File: src/rtl/izh_burst_scheduler.sv
// Burst scheduler: captures Izhikevich spike events, emits first spike at once and
// replays remaining burst spikes on time_ref ticks through an output AER FIFO.
module izh_burst_scheduler #(
  parameter int N_ADDR     = 8,
  parameter int SLOTS      = 4,
  parameter int FIFO_DEPTH = 4
) (
  input  logic              CLK,
  input  logic              RST,
  input  logic              neur_event_valid,
  input  logic [N_ADDR-1:0] neur_addr,
  input  logic [6:0]        neur_event,
  input  logic              time_ref,
  output logic              sched_ready,
  output logic              burst_end,
  output logic [N_ADDR-1:0] burst_end_addr,
  output logic              spk_out_valid,
  output logic [N_ADDR-1:0] spk_out_addr,
  input  logic              spk_out_ready,
  output logic              ovfl_err
);

  localparam int PW = $clog2(FIFO_DEPTH);
  localparam int CW = PW + 1;
  localparam int SW = (SLOTS > 1) ? $clog2(SLOTS) : 1;

  logic [N_ADDR-1:0] fifo_mem [FIFO_DEPTH];
  logic [PW-1:0]     wr_ptr, rd_ptr;
  logic [CW-1:0]     count;

  logic              slot_act [SLOTS];
  logic              slot_due [SLOTS];
  logic [N_ADDR-1:0] slot_addr [SLOTS];
  logic [2:0]        slot_rem [SLOTS];
  logic [2:0]        slot_isi [SLOTS];
  logic [2:0]        slot_cnt [SLOTS];

  logic              capture, accept, drain, push, pop, full;
  logic              free_found, due_found;
  logic [SW-1:0]     free_idx, due_idx;
  logic [2:0]        extra, isi_in;
  logic [N_ADDR-1:0] push_data;

  always_comb begin
    free_found = 1'b0;
    free_idx   = '0;
    due_found  = 1'b0;
    due_idx    = '0;
    for (int unsigned i = 0; i < SLOTS; i++) begin
      if (!free_found && !slot_act[i]) begin
        free_found = 1'b1;
        free_idx   = SW'(i);
      end
      if (!due_found && slot_act[i] && slot_due[i]) begin
        due_found = 1'b1;
        due_idx   = SW'(i);
      end
    end
  end

  always_comb begin
    full        = (count == CW'(FIFO_DEPTH));
    sched_ready = !full && free_found;
    capture     = neur_event_valid && neur_event[6];
    accept      = capture && sched_ready;
    extra       = neur_event[5:3];
    isi_in      = (neur_event[2:0] == 3'd0) ? 3'd1 : neur_event[2:0];
    // Any capture, even a dropped one, blocks drain so burst_end never collides.
    drain       = !capture && due_found && !full;
    push        = accept || drain;
    push_data   = accept ? neur_addr : slot_addr[due_idx];
    pop         = (count != '0) && spk_out_ready;
  end

  assign spk_out_valid = (count != '0);
  assign spk_out_addr  = fifo_mem[rd_ptr];

  always_ff @(posedge CLK) begin
    if (RST) begin
      wr_ptr         <= '0;
      rd_ptr         <= '0;
      count          <= '0;
      burst_end      <= 1'b0;
      burst_end_addr <= '0;
      ovfl_err       <= 1'b0;
      for (int unsigned i = 0; i < FIFO_DEPTH; i++) fifo_mem[i] <= '0;
      for (int unsigned i = 0; i < SLOTS; i++) begin
        slot_act[i]  <= 1'b0;
        slot_due[i]  <= 1'b0;
        slot_addr[i] <= '0;
        slot_rem[i]  <= '0;
        slot_isi[i]  <= '0;
        slot_cnt[i]  <= '0;
      end
    end else begin
      burst_end <= 1'b0;

      for (int unsigned i = 0; i < SLOTS; i++) begin
        if (time_ref && slot_act[i] && !slot_due[i]) begin
          if (slot_cnt[i] == 3'd1) slot_due[i] <= 1'b1;
          else                     slot_cnt[i] <= slot_cnt[i] - 3'd1;
        end
      end

      if (capture) begin
        if (!sched_ready) begin
          ovfl_err       <= 1'b1;
          burst_end      <= 1'b1;
          burst_end_addr <= neur_addr;
        end else if (extra == 3'd0) begin
          burst_end      <= 1'b1;
          burst_end_addr <= neur_addr;
        end else begin
          slot_act[free_idx]  <= 1'b1;
          slot_due[free_idx]  <= 1'b0;
          slot_addr[free_idx] <= neur_addr;
          slot_rem[free_idx]  <= extra;
          slot_isi[free_idx]  <= isi_in;
          slot_cnt[free_idx]  <= isi_in;
        end
      end

      if (drain) begin
        slot_rem[due_idx] <= slot_rem[due_idx] - 3'd1;
        slot_cnt[due_idx] <= slot_isi[due_idx];
        slot_due[due_idx] <= 1'b0;
        if (slot_rem[due_idx] == 3'd1) begin
          slot_act[due_idx] <= 1'b0;
          burst_end         <= 1'b1;
          burst_end_addr    <= slot_addr[due_idx];
        end
      end

      if (push) begin
        fifo_mem[wr_ptr] <= push_data;
        wr_ptr           <= wr_ptr + PW'(1);
      end
      if (pop) rd_ptr <= rd_ptr + PW'(1);
      count <= count + CW'(push) - CW'(pop);
    end
  end

endmodule

File: config.mk
export PLATFORM = asap7
export DESIGN_NAME = izh_burst_scheduler
export DESIGN_NICKNAME = d
export VERILOG_FILES = /design/src/rtl/izh_burst_scheduler.sv
export SDC_FILE = /design/constraint.sdc
export NUM_CORES = 1
export LEC_CHECK = 0
export ABC_CLOCK_PERIOD_IN_PS = 460
export BUFFER_PORTS_ARGS = -buffer_cell BUFx2_ASAP7_75t_R
export CORE_AREA = 0.5 0.5 13.5 13.7
export CORNER = TC
export DETAILED_ROUTE_END_ITERATION = 8
export DIE_AREA = 0 0 14 14.2
export PLACE_DENSITY = 0.8
export SYNTH_ARGS = -nofsm -noshare
export SYNTH_HDL_FRONTEND = slang
export SYNTH_SLANG_ARGS = --single-unit
File: constraint.sdc
# times in ps, capacitances in fF
create_clock -name CLK -period 460 [get_ports CLK]
set_input_delay 23 -clock CLK [delete_from_list [all_inputs] [get_ports CLK]]
set_output_delay 23 -clock CLK [all_outputs]
set_load 1 [all_outputs]
### After elaboration in Yosys (flattened, before gate mapping)

Memory sizes are Yosys's and may differ from the RTL's. A register that Yosys moved wholly into a read port is not among the register bits.
Cells that the tools add are included.
W data, S select, Z words.

| storage, ports and cells | value |
|---|---|
| logic and storage cells | 201 |
| output and inout bits | 20 |
| memory bits (writable) | 108 |
| register bits after elaboration | 17 |
| memories kept | 7 |
| input bits | 20 |

Memory list:

| name | words | bits a word | rd ports | clocked after Yosys merged registers in | write ports | RTL line | RTL |
|---|---|---|---|---|---|---|---|
| fifo_mem | 4 | 8 | 1 | 1 | 4 | 27 | `logic [N_ADDR-1:0] fifo_mem [FIFO_DEPTH];` |
| slot_addr | 4 | 8 | 1 | 0 | 4 | 33 | `logic [N_ADDR-1:0] slot_addr [SLOTS];` |
| slot_cnt | 4 | 3 | 4 | 0 | 5 | 36 | `logic [2:0] slot_cnt [SLOTS];` |
| slot_isi | 4 | 3 | 1 | 0 | 4 | 35 | `logic [2:0] slot_isi [SLOTS];` |
| slot_rem | 4 | 3 | 1 | 0 | 4 | 34 | `logic [2:0] slot_rem [SLOTS];` |
| slot_act | 4 | 1 | 4 | 0 | 4 | 31 | `logic slot_act [SLOTS];` |
| 1 more memories | - | - | - | - | - | - |  |

| operators by class | value |
|---|---|
| mux-type cells | 112 |
| equal/unequal tests | 6 |
| add/subtract/negate cells | 9 |
| reductions and logical operators | 52 |
| bitwise gates (word level) | 9 |

Operators by type and width:

| kind | number |
|---|---|
| $mux W1 | 80 |
| $mux W8 | 8 |
| $mux W2 | 15 |
| $mux W3 | 9 |
| $logic_and A1 B1 Y1 | 24 |
| $reduce_or A8 Y1 | 2 |
| $eq A3 B1 Y1 const B | 5 |
| $sub A3 B1 Y3 const B | 5 |
| $logic_not A1 Y1 | 14 |
| $reduce_or A3 Y1 | 4 |
| $or A1 B1 Y1 | 8 |
| $logic_not A3 Y1 | 2 |
| $add A2 B1 Y2 const B | 2 |
| $add A3 B1 Y3 | 1 |
| $eq A3 B3 Y1 const B | 1 |
| $reduce_bool A3 Y1 | 1 |
| $reduce_or A1 Y1 | 3 |
| $sub A3 B1 Y3 | 1 |
| $reduce_and A2 Y1 | 1 |
| $logic_or A1 B1 Y1 | 1 |
| $not A1 Y1 | 1 |

### Longest topological paths before layout

Gate-level depths: netlist of run 1.
An unclocked memory read counts as a cell.

| logic depth | value |
|---|---|
| depth in word-level cells | 23 |
| gate-level depth with buffers | 11 |

### Worst setup path before layout of run 1

OpenSTA, ideal clock, no wires.

| path | value |
|---|---|
| kind | reg-to-reg |
| start | mem slot_act[1] |
| end | reg count[2] |
| arrival time | 360.5 ps |
| path buffers | 2 |
| setup time | 17.2 ps |
| slack | 82.3 ps |
| data required time | 442.8 ps |
| stages on the path, launching flop included | 12 |
| period minus slack after synthesis | 377.7 ps |
| cell sequence | DFFHQNx1 BUFx6f OA22x2 BUFx6f AO221x1 AND2x2 XOR2x2 OR2x2 FAx1 XNOR2x2 XNOR2x2 AND2x2 |

RTL lines:

| what | RTL line | RTL |
|---|---|---|
| from (decl) | 31 |  |
| to (signal assigned) | 139 | `count <= count + CW'(push) - CW'(pop);` |
| to (decl) | 29 | `logic [CW-1:0] count;` |

==> run_results.csv, run 1 <==
group,metric,value,unit
run_status,status,"finished clean",
cts,numCtsBuffers,17,
cts,clock_latency,88,ps
placement,place_area,103,sq um
timing,timing.setup.tns,0,ps
setup_path,cpMaxStageDelayCell,"DFFHQNx1",
timing,min_period,421,ps
setup_path,r2r-start,"slot_act[3]",
pwr,p_int,0.000675,W
route,wl_per_cell,2.20,microns
route,firstDrtPassIters,4,
grt,grt_pass1_vias,6811,
cts,clock_path_buffers,2,
setup_path,cp_data_required_time,528,ps
floorplan,die_h,14.2,microns
finish,fin_nets,864,
setup_path,end_kind,"flip-flop",
placement,port_buffers,39,
finish,final_area,111,sq um
timing,hold_viol,0,
flow_run,cap_viol_max_count,0,
synth,syn_avg_cell_area,0.126,sq um
setup_path,crit_path_max_fanout,15,
pwr,pwr-share-clk,39.0,%
pwr,p_sw_share,27.7,%
timing,fmax,2370,MHz
floorplan,die_x,14,microns
pwr,power_leakage,110,nW
setup_path,r2r_end,"burst_end_addr[5]",
pwr,p_per_area,8440,nW/um^2
cts,path_clk_slew,16,ps
route,wl_m4,239,microns
floorplan,rows,48,
route,wl_m3,1.04,mm
grt,grt_first_pass_wirelength,3.31,mm
cts,cts_tree,"done",
setup_path,crit_family,"compound AO/OA/AOI/OAI gates",
route,via_per_inst,7.95,
finish,fin_util,65.9,%
synth,synth_area,100,sq um
worst_hold_path,min_path_cells,4,
finish,areaGrowthSynthToFinish,10.2,%
timing,setup_viol,0,
synth,seq_area_frac_synth,36.9,%
grt,grt_max_degree,66,
setup_path,worstPathCellList,"OAI22x1 -> NAND2x2 -> AO221x2 -> AOI211x1 -> AND3x1 -> OR2x2 -> OA211x2",
pwr,power.total,0.000934,W
floorplan,io_pins,40,
pwr,sequentialPowerShare,41.9,%
setup_path,rrSetupSlack,39,ps
finish,antenna_cells,0,
cts,htree_levels,4,
timing,skew,10.2,ps
timing,slew_violations,0,
worst_hold_path,holdCritPathClass,"in -> reg",
floorplan,core_area,168,sq um
setup_path,crit_arrival,490,ps
setup_path,path_buf_inv,0,
cts,clkSinkCount,127,
grt,grt_overflow,0,
pwr,switchingPower,0.000259,W
timing,relSlewSlack,47.2,%
timing,period_share,91.6,%
synth,ys_types,43,
setup_path,worstSetupPathType,"reg -> reg",
synth,yosysWarningCount,1,
pwr,combinationalPowerShare,19.1,%
finish,drive_gt1_share,34.8,%
placement,dp_hpwl,1.44,mm
timing,grt_setup_unrepaired,"false",
setup_path,startpoint_type,"flip-flop",
pwr,ir_drop,2.80,mV
placement,dp.cells,884,
cts,ctsResizeCount,0,
setup_path,max_stage_delay,80,ps
synth,ys_seq_elements,127,
placement,gp_congestion,0.586,
setup_path,r2r_cells,7,
floorplan,dieArea,199,sq um
route,ant_nets,0,
route,wl_m2,753,microns
floorplan,floorplan.initialDensity,59.8,%
timing,worst_slew_pin_slew,169,ps
route,wl,2.09,mm
route,vias,7566,
synth,synth_cells,794,
cts,ctsRootBufferMaster,"BUFx4",
worst_hold_path,hold_start,"neur_addr[5]",
grt,grtUsageTotal,13.1,%
route,drt_iter0_drc,215,
worst_hold_path,hold_end,"slot_addr[2][5]",
route,drt_drc_violations_left,0,
finish,layout.cells.non_filler,952,
synth,syn-num-nets,815,
[repair_timing]
item	in CTS	in global routing
hold buffers	34	2
setup buffers	0	0
endpoints found under the hold margin	67	3
[power groups by stage]
stage / Clock (W) / Combinational (W) / Sequential, W
global placement: 0 / 0.000169 / 0.000401
global route: 0.000375 / 0.000186 / 0.000392
detailed placement: 0 / 0.000171 / 0.000402
CTS: 0.000364 / 0.000177 / 0.000391
finish: 0.000364 / 0.000178 / 0.000391
floorplan: 0 / 0.000151 / 0.000396
[per-stage QoR]
step / setup WS, ps / hold slack [ps]
6_report: 38.7 / 2.07
5_1_grt: 26.4 / 1.28
4_1_cts: 50.4 / 1.30
3_5_place_dp: 51.8 / 52.9
3_3_place_gp: 61.8 / 50.5
2_1_floorplan: 82.3 / 31.2
[per-layer routing]
metal  vias up  global-route usage (%)  part of all wire, %
M1        2872                       -                    -
M2        4094                    30.1                   36
M3         528                    26.8                   50
M4          72                    3.47                   11
M5           0                    3.45                  2.7
M6           0                       0                    0
M7           -                       0                    0
[cell usage in the layout, fill, tap and decap left out, types with 3 or more instances in the layout]
cell,netlist,routed
OA21x2,69,69
OAI22x1,5,5
INVx1,85,85
AO221x1,10,10
INVx5,0,4
AOI21x1,11,11
DFFHQNx1,127,127
NOR2x1,34,34
XNOR2x2,8,8
AOI211x1,4,4
AO32x1,3,3
OA22x2,3,3
OR3x1,31,31
OR2x2,22,22
BUFx3,9,6
NAND2x1,38,38
AND3x1,48,48
BUFx10,0,19
AND2x2,25,25
AND4x1,3,3
AOI221x1,6,6
BUFx2,39,75
AO21x1,66,66
INVx3,0,4
OA211x2,41,41
OAI21x1,67,67
OR4x1,9,9
[synth_stat cells, drive strengths merged]
cell type | instances | area, sq um
DFFHQN | 127 | 37.0
INV | 87 | 3.83
OA21 | 69 | 7.04
OAI21 | 67 | 7.81
AO21 | 66 | 5.77
BUF | 53 | 4.30
AND3 | 49 | 4.30
OA211 | 41 | 4.78
NAND2 | 40 | 3.62
NOR2 | 34 | 2.97
OR3 | 31 | 2.71
AND2 | 26 | 2.33
OR2 | 22 | 1.92
AO221 | 11 | 1.62
AOI21 | 11 | 1.28
OR4 | 9 | 0.919
XNOR2 | 8 | 1.28
AOI221 | 6 | 1.22
OAI22 | 5 | 0.729
AOI211 | 4 | 0.700
AND4 | 3 | 0.306
AO32 | 3 | 0.350
OA22 | 3 | 0.437
AO211 | 2 | 0.467
AO22 | 2 | 0.262
AO33 | 2 | 0.292
AOI22 | 2 | 0.292
NAND3 | 2 | 0.321
NOR3 | 2 | 0.321
OA33 | 2 | 0.292
AND5 | 1 | 0.117
AO31 | 1 | 0.233
FA | 1 | 0.204
OR5 | 1 | 0.117
XOR2 | 1 | 0.160
[cells by family after synthesis]
logic type,after synthesis,synth area share (%)
adders and majority gates,1,0.203
xor gates and xnor gates,9,1.44
and+or+nand+nor,220,19.9
buffers and inverters,140,8.11
DFF,127,36.9
AOI/OAI and AO/OA,297,33.5
[worst max path at each step]
stage	from	end	slack, ps	cells after the start
5_1_grt	slot_act[3]	slot_cnt[1][0]	26	7
3_5_place_dp	slot_act[3]	burst_end_addr[5]	52	7
6_report	slot_act[3]	burst_end_addr[5]	39	7
3_3_place_gp	slot_act[3]	burst_end_addr[5]	62	7
4_1_cts	slot_act[3]	burst_end_addr[5]	50	7
2_1_floorplan	slot_act[1]	count[2]	82	11
[sequential cells by signal, indices dropped and copies added, names as in the netlist, 3 cells and up, named ones only]
register        flops
fifo_mem           32
slot_addr          32
slot_cnt           12
slot_isi           12
slot_rem           12
burst_end_addr      8
slot_act            4
slot_due            4
count               3
[area by class of cell]
type / instances / area (sq um)
Clock inverter: 9 / 0.816
Tap cell: 96 / 2.80
Sequential cell: 127 / 37.0
Clock buffer: 23 / 4.65
Fill cell: 862 / 57.3
Multi-Input combinational cell: 527 / 55.2
Timing Repair Buffer: 83 / 6.28
Inverter: 87 / 3.83
[tightest hold or removal path: stages]
cell	delay, ps
BUFx2	15
BUFx2	21
BUFx2	22
OA21x2	24
No activity file was read; power rests on OpenSTA's default activity.
==> run 2, diff against run 1 <==
RECOVER_POWER = 50   (was default)
==> run_results.csv, run 2 (same netlist as run 1, synthesis figures left out) <==
group,metric,value,unit
worst_hold_path,hold_end,"slot_addr[2][5]",
floorplan,die_x,14,microns
worst_hold_path,holdCritPathClass,"in -> reg",
pwr,p_int,0.000675,W
floorplan,die_h,14.2,microns
route,firstDrtPassIters,4,
placement,dp_hpwl,1.44,mm
route,wl_m4,240,microns
timing,period_share,91.2,%
finish,layout_commonest_cell,"DFFHQNx1",
grt,grtUsageTotal,13.1,%
pwr,sequentialPowerShare,41.9,%
placement,gp_congestion,0.586,
route,drt_iter0_drc,230,
finish,nFillCells,864,
timing,grt_setup_unrepaired,"false",
floorplan,dieArea,199,sq um
finish,final_area,111,sq um
pwr,power_leakage,110,nW
timing,fmax,2380,MHz
setup_path,r2r_end,"burst_end_addr[5]",
route,via_per_inst,7.93,
setup_path,startpoint_type,"flip-flop",
timing,skew,9.92,ps
finish,most-common-layout-cells,"127 x DFFHQNx1, 85 x INVx1, 78 x BUFx2, 69 x OA21x2, 67 x OAI21x1",
setup_path,rrSetupSlack,40,ps
route,top_layer_used,"M5",
timing,min_period,420,ps
cts,ctsRootBufferMaster,"BUFx4",
grt,grt_max_degree,66,
placement,dp.cells,884,
grt,grt_overflow,0,
finish,fin_nets,864,
pwr,p_sw_share,27.7,%
pwr,p_per_area,8440,nW/um^2
route,wl,2.09,mm
setup_path,r2r_cells,7,
placement,place_area,103,sq um
cts,numCtsBuffers,17,
route,drt_drc_violations_left,0,
timing,relSlewSlack,47.2,%
finish,antenna_cells,0,
floorplan,io_pins,40,
floorplan,floorplan.initialDensity,59.8,%
setup_path,crit_arrival,488,ps
worst_hold_path,hold_start,"neur_addr[5]",
cts,path_clk_slew,16,ps
timing,worst_slew_pin_slew,169,ps
finish,largest_registers,"fifo_mem (32), slot_addr (32)",
finish,layout.cells.non_filler,952,
flow_run,cap_viol_max_count,0,
route,wl_m3,1.04,mm
timing,slew_violations,0,
floorplan,rows,48,
pwr,ir_drop,2.80,mV
finish,drive_gt1_share,34.8,%
timing,timing.setup.tns,0,ps
cts,clock_path_buffers,2,
cts,clkSinkCount,127,
cts,htree_levels,4,
finish,areaGrowthSynthToFinish,10.2,%
grt,grt_first_pass_wirelength,3.31,mm
timing,setup_ws,40.4,ps
timing,setup_viol,0,
pwr,combinationalPowerShare,19.1,%
setup_path,crit_path_max_fanout,15,
cts,cts_tree,"done",
run_status,status,"finished clean",
route,wl_m2,751,microns
cts,clock_latency,88,ps
setup_path,end_kind,"flip-flop",
placement,dp_slack,51.8,ps
floorplan,core_area,168,sq um
placement,port_buffers,39,
grt,grt_pass1_vias,6811,
timing,hold_viol,0,
cts,ctsResizeCount,0,
route,ant_nets,0,
route,wl_per_cell,2.19,microns
setup_path,r2r-start,"slot_act[3]",
finish,fin_util,65.8,%
worst_hold_path,min_path_cells,4,
setup_path,cp_data_required_time,528,ps
pwr,pwr-share-clk,39.0,%
pwr,switchingPower,0.000258,W
route,vias,7552,
setup_path,worstSetupPathType,"reg -> reg",
## run 2: cell types whose count changed in the layout (fill, tap and decap cells not counted)
cell   previous run  this run
BUFx2            75        78
BUFx3             6         3
## run 2: layout make-up
| cell class | count | area (sq um) | share of cell area (%) |
|---|---|---|---|
| clock inverters | 9 | 0.816 | 0.738 |
| inverters | 87 | 3.83 | 3.47 |
| repair buffers | 83 | 6.24 | 5.64 |
| flip-flops and latches | 127 | 37.0 | 33.5 |
| multi-input cells | 527 | 55.2 | 49.9 |
| well taps | 96 | 2.80 | 2.53 |
| clock buffers | 23 | 4.65 | 4.21 |
## run 2: power by group through the flow
stage	clock network (W)	registers, W	logic [W]
final	0.000364	0.000391	0.000178
after global routing	0.000375	0.000392	0.000186
after CTS	0.000364	0.000391	0.000177
after detailed placement	0	0.000402	0.000171
after global placement	0	0.000401	0.000169
after floorplan	0	0.000396	0.000151
## run 2: repair_timing
action,in CTS,in global routing
hold endpoints to repair,67,3
setup buffers,0,0
hold buffers,34,2
## run 2: critical path, cell delays in order (launching register included)
cell and delay, ps:
DFFHQNx1 79, OAI22x1 76, AO21x1 37, AOI221x1 33, AOI211x1 45, AND3x1 65
OR2x2 36, OA211x2 26
## run 2: per-stage QoR
step	total power (W)	hold WS, ps
detailed placement	0.000573	52.9
CTS	0.000933	1.30
global placement	0.000570	50.5
finish	0.000933	2.16
floorplan	0.000547	31.2
global route	0.000953	1.28
## run 2: how the worst max path moves through the flow
stage,start,to,slack [ps],depth (start not counted)
2_1_floorplan,slot_act[1],count[2],82,11
3_3_place_gp,slot_act[3],burst_end_addr[5],62,7
3_5_place_dp,slot_act[3],burst_end_addr[5],52,7
4_1_cts,slot_act[3],burst_end_addr[5],50,7
5_1_grt,slot_act[3],slot_cnt[1][0],26,7
6_report,slot_act[3],burst_end_addr[5],40,7
## run 2: layer usage
metal,vias up,global-route usage (%)
M3,537,26.8
M6,0,0
M1,2872,-
M2,4078,30.1
M7,-,0
M4,65,3.47
M5,0,3.45
==> run 3, diff against run 2 <==
ABC_CLOCK_PERIOD_IN_PS = 380   (was 460)
CORE_AREA = 0.5 0.5 14 14.2   (was 0.5 0.5 13.5 13.7)
DIE_AREA = 0 0 14.5 14.7   (was 0 0 14 14.2)
PLACE_DENSITY = 0.78   (was 0.8)
clock period = 380 ps   (was 460 ps; I/O delays follow)
==> run_results.csv, run 3 (same netlist as run 1, synthesis figures left out) <==
group,metric,value,unit
run_status,status,"finished clean",
placement,port_buffers,39,
grt,grt_max_degree,47,
cts,path_clk_slew,16,ps
setup_path,crit_arrival,438,ps
route,firstDrtPassIters,4,
floorplan,core_area,182,sq um
timing,timing.setup.tns,0,ps
finish,fin_nets,883,
timing,hold_viol,0,
setup_path,crit_start,"slot_due[2]",
cts,cts_tree,"done",
placement,dp_hpwl,1.45,mm
finish,antenna_cells,0,
worst_hold_path,hold_start,"neur_addr[5]",
route,via_per_inst,7.66,
timing,worst_slew_pin_slew,177,ps
cts,clock_path_buffers,2,
worst_hold_path,hold_end,"slot_addr[2][5]",
route,drt_drc_violations_left,0,
pwr,p_per_area,10200,nW/um^2
grt,grt_overflow,0,
setup_path,worstSetupPathType,"reg -> reg",
floorplan,floorplan.initialDensity,55.3,%
timing,setup_viol,0,
floorplan,rows,50,
floorplan,die_x,14.5,microns
placement,gp_congestion,0.585,
floorplan,die_h,14.7,microns
timing,relSlewSlack,44.7,%
timing,fmax,2720,MHz
grt,grt_first_pass_wirelength,3.29,mm
route,wl_per_cell,2.11,microns
floorplan,dieArea,213,sq um
timing,min_period,368,ps
worst_hold_path,holdCritPathClass,"in -> reg",
timing,grt_setup_unrepaired,"false",
setup_path,max_stage_delay,69,ps
cts,ctsRootBufferMaster,"BUFx4",
cts,cts_setup_buffers,0,
setup_path,r2r_cells,9,
timing,slew_violations,0,
route,vias,7472,
timing,skew,6.52,ps
cts,clkSinkCount,127,
route,ant_nets,0,
worst_hold_path,min_path_cells,4,
setup_path,cp_data_required_time,450,ps
finish,areaGrowthSynthToFinish,12.7,%
setup_path,r2r_end,"count[2]",
cts,numCtsBuffers,17,
cts,clock_latency,86,ps
pwr,ir_drop,3.92,mV
cts,htree_levels,4,
finish,fin_util,62.3,%
grt,grt_pass1_vias,6828,
finish,most-common-layout-cells,"127 x DFFHQNx1, 86 x INVx1, 79 x BUFx2, 69 x OA21x2, 67 x OAI21x1",
setup_path,r2r-start,"slot_due[2]",
setup_path,cpMaxStageDelayCell,"DFFHQNx1",
pwr,power_leakage,115,nW
floorplan,io_pins,40,
finish,drive_gt1_share,36.2,%
setup_path,rrSetupSlack,12,ps
setup_path,worstPathCellList,"OA22x2 -> AO221x1 -> AND2x2 -> XOR2x2 -> OR2x2 -> FAx1 -> XNOR2x2 -> XNOR2x2 -> AND2x2",
setup_path,crit_path_max_fanout,7,
setup_path,end_kind,"flip-flop",
setup_path,startpoint_type,"flip-flop",
route,wl,2.06,mm
route,drt_iter0_drc,189,
timing,period_share,96.9,%
flow_run,cap_viol_max_count,0,
grt,grtUsageTotal,12.1,%
finish,largest_registers,"fifo_mem (32), slot_addr (32)",
finish,layout_commonest_cell,"DFFHQNx1",
==> run 3: power breakdown <==
part | switching, W | internal, W
logic | 0.000113 | 0.000109
clock network | 0.000185 | 0.000279
registers | 0.0000249 | 0.000446
==> run 3: through the flow <==
step           hold slack, ps  instances  total power, W  instance area, sq um  worst slack [ps]
6_report                 2.48        975         0.00116                   113              11.9
5_1_grt                 0.593        975         0.00118                   113              2.18
4_1_cts                  1.09        973         0.00116                   113              12.5
3_5_place_dp             51.2        908        0.000698                   104              14.1
3_3_place_gp             50.2        908        0.000693                   104              22.0
2_1_floorplan            27.2        794        0.000662                   100              2.31
==> run 3: worst max path at each step <==
stage	to	slack, ps	cells past startpoint
floorplan	count[2]	2	11
global placement	count[2]	22	9
detailed placement	count[2]	14	9
CTS	count[2]	13	9
global route	count[2]	2	9
finish	count[2]	12	9
==> run 3: critical path: cells and delay by family (launching register included) <==
family / cells / cell delay [ps]
AO/OA/AOI/OAI: 2 / 77
adder cells (fa/ha/maj): 1 / 25
flip-flops: 1 / 69
AND/OR/NAND/NOR: 3 / 78
XOR/XNOR: 3 / 102
==> run 3: area by class of cell <==
cell class	instances	area, sq um
clock buffer	22	4.77
clock inverter	10	1.46
fill	912	68.4
inverter	87	3.82
multi-input combinational	527	55.2
sequential	127	37.0
tap	100	2.92
timing repair buffer	102	7.95
==> run 3: metal layers <==
layer  wire, microns  global-route usage, %
M2               770                   28.6
M3              1030                   24.5
M4               206                   2.64
M5                47                   2.85
M6                 0                      0
M7                 0                      0
==> run 3: repair_timing <==
item	CTS	global route
gates resized for setup	0	1
setup endpoints to repair	0	8
hold buffers	33	2
endpoints found under the hold margin	74	3
